The PDK used here is ASAP7 with modified .lib files: the timing, capacitance and power values were changed, while the .lef, .gds and wire RC files are unchanged. All results below are for the modified .lib, and differ from what the original PDK gives.

$ cat config.mk
export PLATFORM = asap7
export DESIGN_NAME = des_round_sequencer
export DESIGN_NICKNAME = d
export VERILOG_FILES = /design/src/rtl/des_round_sequencer.sv
export SDC_FILE = /design/constraint.sdc
export NUM_CORES = 1
export LEC_CHECK = 0
export BUFFER_PORTS_ARGS = -buffer_cell BUFx2_ASAP7_75t_R
export CORE_UTILIZATION = 56
export CORNER = TC
export CTS_CLUSTER_DIAMETER = 40
export CTS_CLUSTER_SIZE = 28
export DETAILED_ROUTE_END_ITERATION = 16
export GPL_TIMING_DRIVEN = 0
export HOLD_SLACK_MARGIN = 15.0
export PLACE_DENSITY = 0.91
export SETUP_SLACK_MARGIN = 10.0
export SYNTH_ARGS = -nofsm -noshare
export SYNTH_HDL_FRONTEND = slang
export SYNTH_SLANG_ARGS = --single-unit
export TC_NLDM_LIB_FILES = /design/modified/asap7sc7p5t_AO_RVT_TT_nldm_211120.lib /design/modified/asap7sc7p5t_INVBUF_RVT_TT_nldm_220122.lib /design/modified/asap7sc7p5t_OA_RVT_TT_nldm_211120.lib /design/modified/asap7sc7p5t_SIMPLE_RVT_TT_nldm_211120.lib /design/modified/asap7sc7p5t_SEQ_RVT_TT_nldm_220123.lib
$ cat constraint.sdc
# times in ps, capacitances in fF
create_clock -name Clk -period 570 [get_ports Clk]
set_input_delay 28.5 -clock Clk [delete_from_list [all_inputs] [get_ports Clk]]
set_output_delay 28.5 -clock Clk [all_outputs]
set_load 1 [all_outputs]
$ cat src/rtl/des_round_sequencer.sv
// DES round sequencer: holds L/R and C/D state, walks 16 rounds against an external
// f-function, and applies IP/FP/PC1/PC2 as fixed bit routing.
module des_round_sequencer (
    input  logic        Clk,
    input  logic        Reset,
    input  logic        Start,
    input  logic        Decrypt,
    input  logic [63:0] DataIn,
    input  logic [63:0] KeyIn,
    output logic [31:0] FRight,
    output logic [47:0] FKey,
    input  logic [31:0] FResult,
    output logic        Busy,
    output logic        Done,
    output logic [63:0] DataOut
);

    typedef enum logic [1:0] {IDLE, ROUND, DONE} state_t;

    localparam int unsigned IP_T [64] = '{
        58, 50, 42, 34, 26, 18, 10,  2, 60, 52, 44, 36, 28, 20, 12,  4,
        62, 54, 46, 38, 30, 22, 14,  6, 64, 56, 48, 40, 32, 24, 16,  8,
        57, 49, 41, 33, 25, 17,  9,  1, 59, 51, 43, 35, 27, 19, 11,  3,
        61, 53, 45, 37, 29, 21, 13,  5, 63, 55, 47, 39, 31, 23, 15,  7};

    localparam int unsigned FP_T [64] = '{
        40,  8, 48, 16, 56, 24, 64, 32, 39,  7, 47, 15, 55, 23, 63, 31,
        38,  6, 46, 14, 54, 22, 62, 30, 37,  5, 45, 13, 53, 21, 61, 29,
        36,  4, 44, 12, 52, 20, 60, 28, 35,  3, 43, 11, 51, 19, 59, 27,
        34,  2, 42, 10, 50, 18, 58, 26, 33,  1, 41,  9, 49, 17, 57, 25};

    localparam int unsigned PC1_T [56] = '{
        57, 49, 41, 33, 25, 17,  9,  1, 58, 50, 42, 34, 26, 18,
        10,  2, 59, 51, 43, 35, 27, 19, 11,  3, 60, 52, 44, 36,
        63, 55, 47, 39, 31, 23, 15,  7, 62, 54, 46, 38, 30, 22,
        14,  6, 61, 53, 45, 37, 29, 21, 13,  5, 28, 20, 12,  4};

    localparam int unsigned PC2_T [48] = '{
        14, 17, 11, 24,  1,  5,  3, 28, 15,  6, 21, 10,
        23, 19, 12,  4, 26,  8, 16,  7, 27, 20, 13,  2,
        41, 52, 31, 37, 47, 55, 30, 40, 51, 45, 33, 48,
        44, 49, 39, 56, 34, 53, 46, 42, 50, 36, 29, 32};

    // Bit i set where the key schedule shifts by 2 in round i, otherwise by 1.
    localparam logic [15:0] SHIFT_TWO = 16'h7EFC;

    function automatic logic [63:0] ip_perm(input logic [63:0] x);
        logic [63:0] y;
        y = '0;
        for (int unsigned i = 0; i < 64; i++) y[63 - i] = x[64 - IP_T[i]];
        return y;
    endfunction

    function automatic logic [63:0] fp_perm(input logic [63:0] x);
        logic [63:0] y;
        y = '0;
        for (int unsigned i = 0; i < 64; i++) y[63 - i] = x[64 - FP_T[i]];
        return y;
    endfunction

    function automatic logic [55:0] pc1_perm(input logic [63:0] x);
        logic [55:0] y;
        y = '0;
        for (int unsigned i = 0; i < 56; i++) y[55 - i] = x[64 - PC1_T[i]];
        return y;
    endfunction

    function automatic logic [47:0] pc2_perm(input logic [55:0] x);
        logic [47:0] y;
        y = '0;
        for (int unsigned i = 0; i < 48; i++) y[47 - i] = x[56 - PC2_T[i]];
        return y;
    endfunction

    function automatic logic [27:0] rotl28(input logic [27:0] x, input logic two);
        return two ? {x[25:0], x[27:26]} : {x[26:0], x[27]};
    endfunction

    function automatic logic [27:0] rotr28(input logic [27:0] x, input logic two);
        return two ? {x[1:0], x[27:2]} : {x[0], x[27:1]};
    endfunction

    state_t      state_q, state_d;
    logic [31:0] l_q, r_q;
    logic [27:0] c_q, d_q;
    logic [3:0]  round_q;
    logic        mode_q;
    logic [3:0]  shift_idx;
    logic        shift_two;
    logic [55:0] cd_n;
    logic        unused_parity;

    assign unused_parity = ^{KeyIn[56], KeyIn[48], KeyIn[40], KeyIn[32],
                             KeyIn[24], KeyIn[16], KeyIn[8], KeyIn[0]};

    // Decrypt walks the schedule backwards: round r undoes shift S[16-r], i.e. index -r mod 16.
    always_comb begin
        shift_idx = mode_q ? (4'd0 - round_q) : round_q;
        shift_two = SHIFT_TWO[shift_idx];
        cd_n      = {c_q, d_q};
        if (!mode_q) begin
            cd_n = {rotl28(c_q, shift_two), rotl28(d_q, shift_two)};
        end else if (round_q != 4'd0) begin
            cd_n = {rotr28(c_q, shift_two), rotr28(d_q, shift_two)};
        end
    end

    always_comb begin
        FKey   = '0;
        FRight = '0;
        if (state_q == ROUND) begin
            FKey   = pc2_perm(cd_n);
            FRight = r_q;
        end
    end

    assign Busy = (state_q != IDLE);
    assign Done = (state_q == DONE);

    always_ff @(posedge Clk) begin
        if (Reset) state_q <= IDLE;
        else       state_q <= state_d;
    end

    always_comb begin
        state_d = state_q;
        case (state_q)
            IDLE:    if (Start) state_d = ROUND;
            ROUND:   if (round_q == 4'd15) state_d = DONE;
            DONE:    state_d = IDLE;
            default: state_d = IDLE;
        endcase
    end

    always_ff @(posedge Clk) begin
        if (Reset) begin
            l_q     <= '0;
            r_q     <= '0;
            c_q     <= '0;
            d_q     <= '0;
            round_q <= '0;
            mode_q  <= 1'b0;
            DataOut <= '0;
        end else begin
            case (state_q)
                IDLE: begin
                    if (Start) begin
                        {l_q, r_q} <= ip_perm(DataIn);
                        {c_q, d_q} <= pc1_perm(KeyIn);
                        mode_q     <= Decrypt;
                        round_q    <= '0;
                    end
                end
                ROUND: begin
                    if (round_q == 4'd15) begin
                        DataOut <= fp_perm({l_q ^ FResult, r_q});
                    end else begin
                        {c_q, d_q} <= cd_n;
                        l_q        <= r_q;
                        r_q        <= l_q ^ FResult;
                        round_q    <= round_q + 4'd1;
                    end
                end
                default: ;
            endcase
        end
    end

endmodule

$ cat asap7_excerpts/config.mk
# Some lines of asap7/config.mk
# A value set with ?= is a default, which the design's own settings replace.
export DONT_USE_CELLS          = *x1p*_ASAP7* *xp*_ASAP7*
export DONT_USE_CELLS          += SDF* ICG*
export PLACE_DENSITY ?= 0.60
export MIN_ROUTING_LAYER       ?= M2
export MIN_CLK_ROUTING_LAYER   ?= M4
export MAX_ROUTING_LAYER       ?= M7
$ cat asap7_excerpts/tech.lef
# Some lines of asap7/lef/asap7_tech_1x_201209.lef
LAYER M1
  TYPE ROUTING ;
  DIRECTION VERTICAL ;
  PITCH 0.036 ;
  WIDTH 0.018 ;
END M1
LAYER M2
  TYPE ROUTING ;
  DIRECTION HORIZONTAL ;
  WIDTH 0.018 ;
  PITCH 0.045 0.036 ;
END M2
LAYER M3
  TYPE ROUTING ;
  DIRECTION VERTICAL ;
  PITCH 0.036 ;
  WIDTH 0.018 ;
END M3
LAYER M4
  TYPE ROUTING ;
  DIRECTION HORIZONTAL ;
  PITCH 0.048 ;
  WIDTH 0.024 ;
END M4
LAYER M5
  TYPE ROUTING ;
  DIRECTION VERTICAL ;
  PITCH 0.048 ;
  WIDTH 0.024 ;
END M5
LAYER M6
  TYPE ROUTING ;
  DIRECTION HORIZONTAL ;
  PITCH 0.064 ;
  WIDTH 0.032 ;
END M6
LAYER M7
  TYPE ROUTING ;
  DIRECTION VERTICAL ;
  PITCH 0.064 ;
  WIDTH 0.032 ;
  TYPE ROUTING ;
  DIRECTION VERTICAL ;
END M7
# Some lines of asap7/lef/asap7sc7p5t_28_R_1x_220121a.lef
SITE asap7sc7p5t
  CLASS CORE ;
  SIZE 0.054 BY 0.270 ;
END asap7sc7p5t
$ cat asap7_excerpts/setRC.tcl
# Some lines of asap7/setRC.tcl
# Resistance in kohm and capacitance in fF, per um of wire. Final timing uses extracted values instead.
set_layer_rc -layer M2 -resistance 4.62311E-02 -capacitance 1.84542E-01
set_layer_rc -layer M3 -resistance 3.63251E-02 -capacitance 1.53955E-01
set_layer_rc -layer M4 -resistance 2.03083E-02 -capacitance 1.89434E-01
set_layer_rc -layer M5 -resistance 1.93005E-02 -capacitance 1.71593E-01
set_layer_rc -layer M6 -resistance 1.18619E-02 -capacitance 1.76146E-01
set_layer_rc -layer M7 -resistance 1.25311E-02 -capacitance 1.47030E-01
set_wire_rc -signal -resistance 3.23151E-02 -capacitance 1.73323E-01
set_wire_rc -clock -resistance 5.13971E-02 -capacitance 1.44549E-01
$ cat asap7_excerpts/modified/cells.lib
/* Modified .lib (not the original ASAP7 values) */
/* Excerpt of the modified library that the flow read. It holds, for a selection of cell families,
   the type with the most instances after synthesis. It also covers part of the worst setup path
   after layout. Delay tables are given for some arcs of that path, cut to the rows and columns near
   its slews and loads. Where several tables fit an arc's edges, the slowest sets its delay; tables
   that set no delay on this path are left out. Further tables are examples, with their first few
   index points only. All files have the units and conditions of the first. Other cells, attributes
   and tables are omitted. */
/* /design/modified/asap7sc7p5t_AO_RVT_TT_nldm_211120.lib (modified) */
library (asap7sc7p5t_AO_RVT_TT_nldm_211120) {
  delay_model : table_lookup;
  capacitive_load_unit (1,ff);
  leakage_power_unit : "1pW";
  time_unit : "1ps";
  voltage_unit : "1V";
  nom_voltage : 0.7;
  lu_table_template (delay_template_7x7_x1) {
    variable_1 : input_net_transition;
    variable_2 : total_output_net_capacitance;
  }
  cell (AO21x1_ASAP7_75t_R) {
    area : 0.08748;
    leakage_power () {
      value : 55.8132;
    }
    pin (Y) {
      direction : output;
      function : "(A1 * A2) + (B)";
    }
    pin (A1) {
      direction : input;
      capacitance : 0.533784;
    }
    pin (A2) {
      direction : input;
      capacitance : 0.547219;
    }
    pin (B) {
      direction : input;
      capacitance : 0.547908;
    }
  }
  cell (AO221x1_ASAP7_75t_R) {
    area : 0.1458;
    pin (Y) {
      direction : output;
      function : "(A1 * A2) + (B1 * B2) + (C)";
      timing () {
        related_pin : "C";
        timing_sense : positive_unate;
        timing_type : combinational;
        when : "(A1 * !A2 * !B1 * !B2)";
        cell_rise (delay_template_7x7_x1) {
          index_1 ("20, 40");
          index_2 ("1.44, 2.88, 5.76");
          values ( \
            "38.4092, 47.1724, 64.1046", \
            "46.747, 55.5905, 72.5408" \
          );
        }
      }
    }
    pin (A1) {
      direction : input;
      capacitance : 0.453034;
    }
    pin (A2) {
      direction : input;
      capacitance : 0.420102;
    }
    pin (B1) {
      direction : input;
      capacitance : 0.497123;
    }
    pin (B2) {
      direction : input;
      capacitance : 0.465556;
    }
    pin (C) {
      direction : input;
      capacitance : 0.462392;
    }
  }
}
/* /design/modified/asap7sc7p5t_INVBUF_RVT_TT_nldm_220122.lib (modified) */
library (asap7sc7p5t_INVBUF_RVT_TT_nldm_211120) {
  lu_table_template (delay_template_7x7_x1) {
    variable_1 : input_net_transition;
    variable_2 : total_output_net_capacitance;
  }
  cell (BUFx2_ASAP7_75t_R) {
    area : 0.0729;
    leakage_power () {
      value : 65.4845;
    }
    pin (Y) {
      direction : output;
      function : "A";
      timing () {
        related_pin : "A";
        timing_sense : positive_unate;
        timing_type : combinational;
        cell_fall (delay_template_7x7_x1) {
          index_1 ("10, 20");
          index_2 ("1.44, 2.88");
          values ( \
            "20.9605, 24.1537", \
            "24.7877, 27.8919" \
          );
        }
      }
    }
    pin (A) {
      direction : input;
      capacitance : 0.673192;
    }
  }
  cell (BUFx3_ASAP7_75t_R) {
    area : 0.08748;
    pin (Y) {
      direction : output;
      function : "A";
      timing () {
        related_pin : "A";
        timing_sense : positive_unate;
        timing_type : combinational;
        cell_rise (delay_template_7x7_x1) {
          index_1 ("20, 40, 80");
          index_2 ("5.76, 11.52");
          values ( \
            "28.0394, 36.1516", \
            "33.6227, 41.8371", \
            "41.1404, 49.3612" \
          );
        }
      }
    }
    pin (A) {
      direction : input;
      capacitance : 0.793283;
    }
  }
  cell (BUFx6f_ASAP7_75t_R) {
    area : 0.1458;
    pin (Y) {
      direction : output;
      function : "A";
      timing () {
        related_pin : "A";
        timing_sense : positive_unate;
        timing_type : combinational;
        cell_rise (delay_template_7x7_x1) {
          index_1 ("40, 80");
          index_2 ("5.76, 11.52");
          values ( \
            "28.2783, 32.7373", \
            "35.4683, 40.0048" \
          );
        }
      }
    }
    pin (A) {
      direction : input;
      capacitance : 1.51562;
    }
  }
  cell (INVx1_ASAP7_75t_R) {
    area : 0.04374;
    leakage_power () {
      value : 32.7416;
    }
    pin (Y) {
      direction : output;
      function : "!A";
      timing () {
        related_pin : "A";
        timing_sense : negative_unate;
        timing_type : combinational;
        cell_fall (delay_template_7x7_x1) {
          index_1 ("40, 80");
          index_2 ("0.72, 1.44");
          values ( \
            "15.5247, 20.8524", \
            "20.3083, 27.7499" \
          );
        }
      }
    }
    pin (A) {
      direction : input;
      capacitance : 0.613729;
    }
  }
}
/* /design/modified/asap7sc7p5t_OA_RVT_TT_nldm_211120.lib (modified) */
library (asap7sc7p5t_OA_RVT_TT_nldm_211120) {
  lu_table_template (delay_template_7x7_x1) {
    variable_1 : input_net_transition;
    variable_2 : total_output_net_capacitance;
  }
  power_lut_template (power_template_7x7_x1) {
    variable_1 : input_transition_time;
    variable_2 : total_output_net_capacitance;
  }
  cell (OA211x2_ASAP7_75t_R) {
    area : 0.11664;
    leakage_power () {
      value : 107.743;
    }
    pin (Y) {
      direction : output;
      function : "(A1 * B * C) + (A2 * B * C)";
      timing () {
        related_pin : "A1";
        timing_sense : positive_unate;
        timing_type : combinational;
        cell_rise (delay_template_7x7_x1) {
          index_1 ("5, 10");
          index_2 ("1.44, 2.88, 5.76");
          values ( \
            "30.7381, 35.6299, 43.7972", \
            "32.3844, 37.2823, 45.44" \
          );
        }
      }
      internal_power () {
        related_pin : "C";
        when : "(!A1 * A2 * B)";
        rise_power (power_template_7x7_x1) {
          index_1 ("5, 10");
          index_2 ("1.44, 2.88");
          values ( \
            "0.111295, 0.114951", \
            "0.110129, 0.113867" \
          );
        }
      }
    }
    pin (A1) {
      direction : input;
      capacitance : 0.566187;
    }
    pin (A2) {
      direction : input;
      capacitance : 0.599613;
    }
    pin (B) {
      direction : input;
      capacitance : 0.456822;
    }
    pin (C) {
      direction : input;
      capacitance : 0.469167;
    }
  }
}
/* /design/modified/asap7sc7p5t_SIMPLE_RVT_TT_nldm_211120.lib (modified) */
library (asap7sc7p5t_SIMPLE_RVT_TT_nldm_211120) {
  lu_table_template (delay_template_7x7_x1) {
    variable_1 : input_net_transition;
    variable_2 : total_output_net_capacitance;
  }
  power_lut_template (power_template_7x7_x1) {
    variable_1 : input_transition_time;
    variable_2 : total_output_net_capacitance;
  }
  cell (AND3x1_ASAP7_75t_R) {
    area : 0.08748;
    leakage_power () {
      value : 47.3572;
    }
    pin (Y) {
      direction : output;
      function : "(A * B * C)";
      internal_power () {
        related_pin : "C";
        rise_power (power_template_7x7_x1) {
          index_1 ("5, 10");
          index_2 ("0.72, 1.44");
          values ( \
            "0.0663434, 0.0692374", \
            "0.0641617, 0.0669231" \
          );
        }
      }
    }
    pin (A) {
      direction : input;
      capacitance : 0.725399;
    }
    pin (B) {
      direction : input;
      capacitance : 0.680208;
    }
    pin (C) {
      direction : input;
      capacitance : 0.679317;
    }
  }
  cell (AND3x2_ASAP7_75t_R) {
    area : 0.10206;
    pin (Y) {
      direction : output;
      function : "(A * B * C)";
      timing () {
        related_pin : "C";
        timing_sense : positive_unate;
        timing_type : combinational;
        cell_rise (delay_template_7x7_x1) {
          index_1 ("10, 20");
          index_2 ("2.88, 5.76");
          values ( \
            "60.6605, 73.294", \
            "63.8105, 76.468" \
          );
        }
      }
    }
    pin (A) {
      direction : input;
      capacitance : 0.726263;
    }
    pin (B) {
      direction : input;
      capacitance : 0.67749;
    }
    pin (C) {
      direction : input;
      capacitance : 0.71846;
    }
  }
  cell (MAJx2_ASAP7_75t_R) {
    area : 0.13122;
    leakage_power () {
      value : 104.22;
    }
    pin (Y) {
      direction : output;
      function : "(A * B) + (A * C) + (B * C)";
      timing () {
        related_pin : "A";
        timing_sense : positive_unate;
        timing_type : combinational;
        cell_rise (delay_template_7x7_x1) {
          index_1 ("5, 10");
          index_2 ("1.44, 2.88");
          values ( \
            "27.6943, 32.6085", \
            "29.5794, 34.4839" \
          );
        }
      }
    }
    pin (A) {
      direction : input;
      capacitance : 0.747022;
    }
    pin (B) {
      direction : input;
      capacitance : 1.40964;
    }
    pin (C) {
      direction : input;
      capacitance : 1.19876;
    }
  }
  cell (NAND2x1_ASAP7_75t_R) {
    area : 0.08748;
    leakage_power () {
      value : 61.1278;
    }
    pin (Y) {
      direction : output;
      function : "(!A) + (!B)";
      timing () {
        related_pin : "A";
        timing_sense : negative_unate;
        timing_type : combinational;
        cell_rise (delay_template_7x7_x1) {
          index_1 ("5, 10, 20");
          index_2 ("0.72, 1.44, 2.88");
          values ( \
            "14.3204, 18.411, 26.3895", \
            "16.6876, 20.9125, 28.8644", \
            "21.736, 25.8812, 33.9316" \
          );
        }
      }
    }
    pin (A) {
      direction : input;
      capacitance : 1.0595;
    }
    pin (B) {
      direction : input;
      capacitance : 1.05965;
    }
  }
  cell (NOR2x1_ASAP7_75t_R) {
    area : 0.08748;
    leakage_power () {
      value : 29.5426;
    }
    pin (Y) {
      direction : output;
      function : "(!A * !B)";
      timing () {
        related_pin : "A";
        timing_sense : negative_unate;
        timing_type : combinational;
        cell_rise (delay_template_7x7_x1) {
          index_1 ("5, 10");
          index_2 ("0.72, 1.44");
          values ( \
            "12.8197, 16.695", \
            "14.8966, 18.8025" \
          );
        }
      }
    }
    pin (A) {
      direction : input;
      capacitance : 1.36185;
    }
    pin (B) {
      direction : input;
      capacitance : 1.38336;
    }
  }
  cell (OR4x1_ASAP7_75t_R) {
    area : 0.10206;
    leakage_power () {
      value : 33.7542;
    }
    pin (Y) {
      direction : output;
      function : "(A) + (B) + (C) + (D)";
      timing () {
        related_pin : "A";
        timing_sense : positive_unate;
        timing_type : combinational;
        cell_rise (delay_template_7x7_x1) {
          index_1 ("5, 10, 20");
          index_2 ("0.72, 1.44, 2.88");
          values ( \
            "19.9748, 24.5121, 33.1301", \
            "22.4833, 26.999, 35.6251", \
            "26.7973, 31.3158, 39.953" \
          );
        }
      }
    }
    pin (A) {
      direction : input;
      capacitance : 0.733295;
    }
    pin (B) {
      direction : input;
      capacitance : 0.678782;
    }
    pin (C) {
      direction : input;
      capacitance : 0.673766;
    }
    pin (D) {
      direction : input;
      capacitance : 0.697695;
    }
  }
  cell (XNOR2x2_ASAP7_75t_R) {
    area : 0.16038;
    leakage_power () {
      value : 87.5187;
    }
    pin (Y) {
      direction : output;
      function : "(A * B) + (!A * !B)";
      timing () {
        related_pin : "A";
        timing_sense : positive_unate;
        timing_type : combinational;
        when : "B";
        cell_rise (delay_template_7x7_x1) {
          index_1 ("5, 10, 20");
          index_2 ("1.44, 2.88");
          values ( \
            "25.4723, 29.7711", \
            "26.8153, 31.1136", \
            "29.4304, 33.7144" \
          );
        }
      }
    }
    pin (A) {
      direction : input;
      capacitance : 1.15746;
    }
    pin (B) {
      direction : input;
      capacitance : 1.11901;
    }
  }
}
/* /design/modified/asap7sc7p5t_SEQ_RVT_TT_nldm_220123.lib (modified) */
library (asap7sc7p5t_SEQ_RVT_TT_nldm_220123) {
  lu_table_template (delay_template_7x7) {
    variable_1 : input_net_transition;
    variable_2 : total_output_net_capacitance;
  }
  power_lut_template (passive_power_template_7x1) {
    variable_1 : input_transition_time;
  }
  cell (DFFHQNx1_ASAP7_75t_R) {
    area : 0.2916;
    leakage_power () {
      value : 130.95;
    }
    pin (QN) {
      direction : output;
      function : "IQN";
      timing () {
        related_pin : "CLK";
        timing_sense : non_unate;
        timing_type : rising_edge;
        cell_rise (delay_template_7x7) {
          index_1 ("20, 40");
          index_2 ("1.44, 2.88, 5.76");
          values ( \
            "103.851, 118.376, 142.728", \
            "113.739, 128.274, 152.618" \
          );
        }
      }
    }
    pin (CLK) {
      direction : input;
      capacitance : 0.588673;
      internal_power () {
        when : "(!D * !QN)";
        fall_power (passive_power_template_7x1) {
          index_1 ("5, 10");
          values ( \
            "0.4935, 0.490548" \
          );
        }
      }
    }
    pin (D) {
      direction : input;
      capacitance : 0.692939;
    }
    ff (IQN,IQNN) {
      clocked_on : "CLK";
      next_state : "!D";
    }
  }
}
# results with the modified .lib
After elaboration in Yosys (flattened, before gate mapping)
Memory sizes are Yosys's and may differ from the RTL's.
Cells that the tools add are included.

storage, ports and cells
  bits in registers = 191
  bits in latches = 0
  RAM bits = 0
  ROM bits = 16
  input bits = 164
  output and inout port bits = 146
  logic and storage cells = 59
  memories = 1

memory list
  name             words  width  rd ports  clocked after Yosys merged registers in  write ports  line  source
  (no name shown)  16     1      1         0                                        0            99    shift_two = SHIFT_TWO[shift_idx];

operators by class
  add/sub/neg operators = 2
  multiply operators = 0
  div/mod/pow operators = 0
  $lt $le $gt $ge = 1
  equality and inequality tests = 7
  shift-type cells = 0
  muxes and demuxes = 28
  bitwise gates (word level) = 1
  reductions and logical operators = 9

operator list
  operator               number
  $mux W28               8
  $mux W32               5
  $pmux W32 S2           2
  $mux W56               2
  $pmux W28 S2           2
  $mux W48               1
  $xor A32 B32 Y32       1
  $mux W4                3
  $pmux W4 S2            1
  $reduce_and A2 Y1      3
  $lt A4 B5 Y1 const B   1
  $add A4 B1 Y4 const B  1
  $eq A4 B4 Y1 const B   1
  $mux W2                2
  $ne A2 B2 Y1 const B   2
  $pmux W2 S2            1
  $reduce_and A4 Y1      1
  $reduce_bool A2 Y1     2
  $reduce_bool A4 Y1     1
  $sub A1 B4 Y4 const A  1
  $ne A3 B3 Y1 const B   1
  $reduce_and A3 Y1      1
  $eq A2 B1 Y1 const B   1
  $eq A2 B2 Y1 const B   1
  other kinds (3)        3

Logic depth before layout (Yosys ltp)
  depth in word-level cells = 9
  gate-level depth with buffers = 9
  gate-level depth less buffers = 5

Least setup slack after synthesis
No wires, ideal clock.

  kind = register to register
  start point = reg state_q[0]
  end point = reg c_q[26]
  setup time = 37.8 ps
  data arrival time = 428.7 ps
  data required time = 532.2 ps
  slack = 103.5 ps
  stages on the path, launching flop included = 8
  period minus slack after synthesis = 466.5 ps
  cell sequence = DFFHQNx1 -> INVx1 -> AND2x2 -> AOI21x1 -> BUFx2 -> BUFx2 -> NAND2x1 -> OA211x2

on the way
  word-level cells in the longest chain between the ends = 3
  elaborated cells on any way between the ends = 7

RTL lines
  element                                                       line  source
  start, declared                                               83    state_t state_q, state_d;
  start signal, assigned                                        122   else state_q <= state_d;
  $eq A2 B1 Y1 or $logic_not A2 Y1 (tied branches)              145   case (state_q)
  $ne A2 B2 Y1 (no line) or $reduce_bool A2 Y1 (tied branches)  n/a
  $reduce_and A3 Y1 (no line)                                   n/a
  end signal, assigned                                          149   {c_q, d_q} <= pc1_perm(KeyIn);
  end signal, assigned                                          158   {c_q, d_q} <= cd_n;
  end, declared                                                 85    logic [27:0] c_q, d_q;

Parallel ways exist; a longest one is shown, timed or not.
A chain may end at the register's enable or synchronous reset.

Worst setup path in the final report
  start point = reg round_q[2]
  end point = out FKey[9]

on the way
  word-level cells in the longest chain between the ends = 8
  elaborated cells on any way between the ends = 10

RTL lines
  element                        line  source
  start, declared                86    logic [3:0] round_q;
  start signal, assigned         161   round_q <= round_q + 4'd1;
  $sub A1 B4 Y4                  98    shift_idx = mode_q ? (4'd0 - round_q) : round_q;
  $mux W4                        98
  $mem_v2 Z16 W1                 n/a
  $mux W1 (implied by the code)  99
  $mux W28                       80    return two ? {x[1:0], x[27:2]} : {x[0], x[27:1]};
  $mux W56                       103   end else if (round_q != 4'd0) begin
  $mux W56 (*)                   101   if (!mode_q) begin
  $mux W48 (*)                   111   if (state_q == ROUND) begin
  end, declared                  11    output logic [47:0] FKey,

Every way passes the cells marked *; elsewhere a longest branch is shown, timed or not. The select of a mux whose other input is x is not followed.

Cells and area after synthesis, for the excerpt's cell types
instances and area
  cell type                      number  total area (um2)
  DFFHQNx1                       191     55.696
  INVx1                          152     6.648
  AND3x1                         141     12.335
  OA211x2                        140     16.330
  BUFx2                          138     10.060
  AO21x1                         116     10.148
  NAND2x1                        111     9.710
  OR4x1                          47      4.797
  XNOR2x2                        32      5.132
  BUFx3                          13      1.137
  AO221x1                        6       0.875
  BUFx6f                         6       0.875
  NOR2x1                         4       0.350
  MAJx2                          3       0.394
  AND3x2                         1       0.102
  types not in the excerpt (15)  367     50.199
  total                          1468    184.787

Cell delays on the worst setup path of the routed design
Extracted parasitics: loads include the wires, and delays are computed at the effective capacitance, not at the whole load.

start of the path
  kind = register to output
  launch clock arrival = 105.2 ps

arcs
  cell type  timing arc  edges         wire delay to the input (ps)  slew at the input (ps)  output load (fF)  cell delay (ps)
  DFFHQNx1   CLK -> QN   rise -> rise  0.0                           24.4                    1.84              109.9
  BUFx6f     A -> Y      rise -> rise  0.2                           52.0                    7.21              31.3
  AND3x2     C -> Y      rise -> rise  0.4                           17.1                    4.87              71.3
  AND3x4     B -> Y      rise -> rise  0.8                           54.6                    2.90              68.3
  BUFx3      A -> Y      rise -> rise  0.4                           27.7                    9.98              34.9
  BUFx3      A -> Y      rise -> rise  2.7                           38.0                    8.51              36.2
  AO21x1     A2 -> Y     rise -> rise  0.6                           32.4                    1.28              38.6
  AO221x1    C -> Y      rise -> rise  0.2                           26.0                    2.25              45.7
  INVx1      A -> Y      rise -> fall  0.3                           40.2                    1.07              18.1
  BUFx2      A -> Y      fall -> fall  0.1                           19.7                    1.35              24.4

at the end point
  data arrival time = 589.9 ps
  data required time = 541.5 ps
  slack = -48.4 ps

# results with the modified .lib
==> impl_results.md <==
* Routed via count at 21900
* Root Driver: BUFx4
* Pre-CTS setup slack at 33.2 ps
* Critical path's slowest cell: DFFHQNx1
* Mapped Area at 185 µm²
* Failing checks: negative setup slack
* YS warnings at 1
* Post-synth top area cell: DFFHQNx1
* MaxCap Viol Count at 0
* RSZ-0062 raised after global routing: true
* Detailed placer's ending HPWL at 4210 µm
* Worst min-delay path category: primary input to flip-flop
* TritonCTS clock tree: built
* Count of final max-slew check failures at 0
* GR Overflow Total at 0
* Clk pin slew, worst setup/hold paths at 25 ps
* Initial Utilization at 57.3%
* Setup Crit Path Kind: flip-flop to output port
* Final WL at 8130 µm
* CTS Buffer Depth at 2
* Area after DPL at 211 µm²
* Wire length per cell at 3.32 µm
* Max Fclk at 1620 MHz
* Largest cells by area after synthesis: DFFHQNx1 (30%), OA211x2 (8.8%), AND3x1 (6.7%)
* Setup crit start kind: flip-flop
* Synth Area per Inst at 0.126 µm²
* Share of cells above drive strength 1 at 61.8%
* Crit path largest cell delay at 110 ps
* Crit end category: output port
* Area Overhead vs Synth at 40.2%
* DRT antenna net count at 0
* Top-count cell post-synth: DFFHQNx1
* Setup slack after layout at -48.4 ps
* Detailed Route Iter0 Violations at 712
* Die area at 407 µm²
* Critical Path RT at 542 ps
* Most used cell, CP: BUFx3
* Clock latency on the worst-skew pair at 106 ps
* Ant diodes at 0
* Num rows at 66
* Largest net degree at the start of global routing at 20
* Core Region at 322 µm²
* Max-slew headroom at 46.3%
* P per Cell Area at 4550 mW/mm²
* Final Skew at 9.23 ps
* Netlist cell types at 30
* # clock sinks at 191
* Min Tclk post-route at 618 ps
* Critical-path cell list: BUFx6f -> AND3x2 -> AND3x4 -> BUFx3 -> BUFx3 -> AO21x1 -> AO221x1 -> INVx1 -> BUFx2
* Cell Count, Final, Fillers Out at 2446
* First-pass DRT Iterations at 4
* Chip height at 20.2 µm
* Final GP Congestion at 0.652
* Leak at 0.134 µW
* VDD IR-drop max at 2920 µV
* Post-route cell area at 259 µm²
* Syn_nets at 1632
* Yosys reg bits at 191
* Top Ports at 310
* Status: finished with violations
* Fin. Hold Viols at 0
* Gr usage total at 20.8%
* Synth top area share at 30.1%
* Crit path max fanout at 10
* Port Buf Inserts at 301
* Worst-margin pin slew at 172 ps
* Top post-synthesis cells by count: DFFHQNx1 (191), INVx1 (152), AND3x1 (141), OA211x2 (140), BUFx2 (138)
* Vias in the first global route at 18900
* Global-route wire length before repair at 10600 µm
* M3 wire len at 3870 µm
* WP data arrival at 590 ps
* Setup violations, final at 48
* Ys flop type: DFFHQNx1
* CTS H-tree lvls at 4
* Final net count at 2465
* Placed cells at 1901
* Die X at 20.2 µm
* Vias per cell at 8.95
* Residual DRC at 0
* Inserted Clock Buffers at 17
* Async SR Flop Fraction at 0%
* Post-synthesis sequential area ratio at 30.1%
* Tcrit/Tclk final at 108%
* Cells after Synth at 1468
* Final core occ at 80.4%
* WL M4 at 1560 µm
* WL M2 at 1940 µm
[worst paths after layout]
path                                  from  slack (ps)          end  cells past startpoint
worst max-delay path            round_q[2]         -48      FKey[9]                      9
worst min-delay path            DataIn[30]          16      l_q[28]                      5
worst max register to register  round_q[2]           3      c_q[15]                     11
worst min register to register     r_q[11]         122  DataOut[35]                      2
[through the flow]
| stage | setup TNS [ps] | hold WS [ps] | total power (µW) |
|---|---|---|---|
| CTS | -580 | -19.1 | 1110 |
| finish | -1613 | 15.6 | 1180 |
| global route | -1878 | 14.6 | 1180 |
| floorplan | 0 | 52.2 | 630 |
| global placement | 0 | 73.5 | 695 |
| detailed placement | 0 | 74.0 | 700 |
[worst max-delay path: cells and delay by family, from the launching register on]
family,cells,cell delay (ps)
buffers and inverters,5,145
flip-flops,1,110
AO/OA/AOI/OAI,2,84
AND/OR/NAND/NOR,2,140
[cells by family after synthesis]
kind of cell,after synthesis,synth area share (%)
compound gates,526,37.0
simple gates,406,19.7
buf+inv,310,10.2
flops,191,30.1
xor+xnor,32,2.78
fa+ha+maj,3,0.213
[per-layer routing]
layer	vias to the layer above	share of wire (%)	track usage, %
M7	-	0.20	0.663
M6	6	0.42	0.247
M5	42	8.6	9.30
M4	830	19	8.43
M3	3431	48	43.0
M2	10700	24	40.6
M1	6934	-	-
[power breakdown]
part | switching, µW | internal, µW
clock | 227 | 147
combinational | 217 | 169
sequential | 44.5 | 373
total | 488 | 690
[final cells by class]
class,count,area (µm²)
Multi-Input combinational cell,967,111
Fill cell,971,63.3
Tap cell,132,3.85
Sequential cell,191,55.7
Timing Repair Buffer,814,60.9
Clock buffer,20,4.33
Buffer,158,13.8
Clock inverter,12,2.62
Inverter,152,6.65
[registers in the layout, indices dropped and copies added (netlist names)]
signal,count
round_q,4
r_q,32
d_q,28
l_q,32
c_q,28
state_q,2
DataOut,64
mode_q,1
[what timing repair did]
action	in CTS	in global routing
pin swaps	56	21
endpoints found under the setup margin	48	84
gates cloned	2	0
endpoints found under the hold margin	153	41
setup buffers	29	13
resized for setup	79	27
hold buffers	394	76
[cells in the final DEF, fill, tap and decap left out, types with 13 or more instances in the layout]
cell type  synthesis  routed
BUFx6f             6      13
NAND2x1          111     109
OA21x2            86      86
OA211x2          140     140
AND2x2            60      50
AND3x1           141     139
BUFx3             13      87
OA221x2           46      46
AOI221x1          46      46
XNOR2x2           32      32
INVx1            152     153
AO21x1           116     116
BUFx10             0      16
DFFHQNx1         191     190
OR2x2             34      34
BUFx2            138     859
OR4x1             47      47
AOI21x1           49      49
Power figures use the tool's default switching activity.
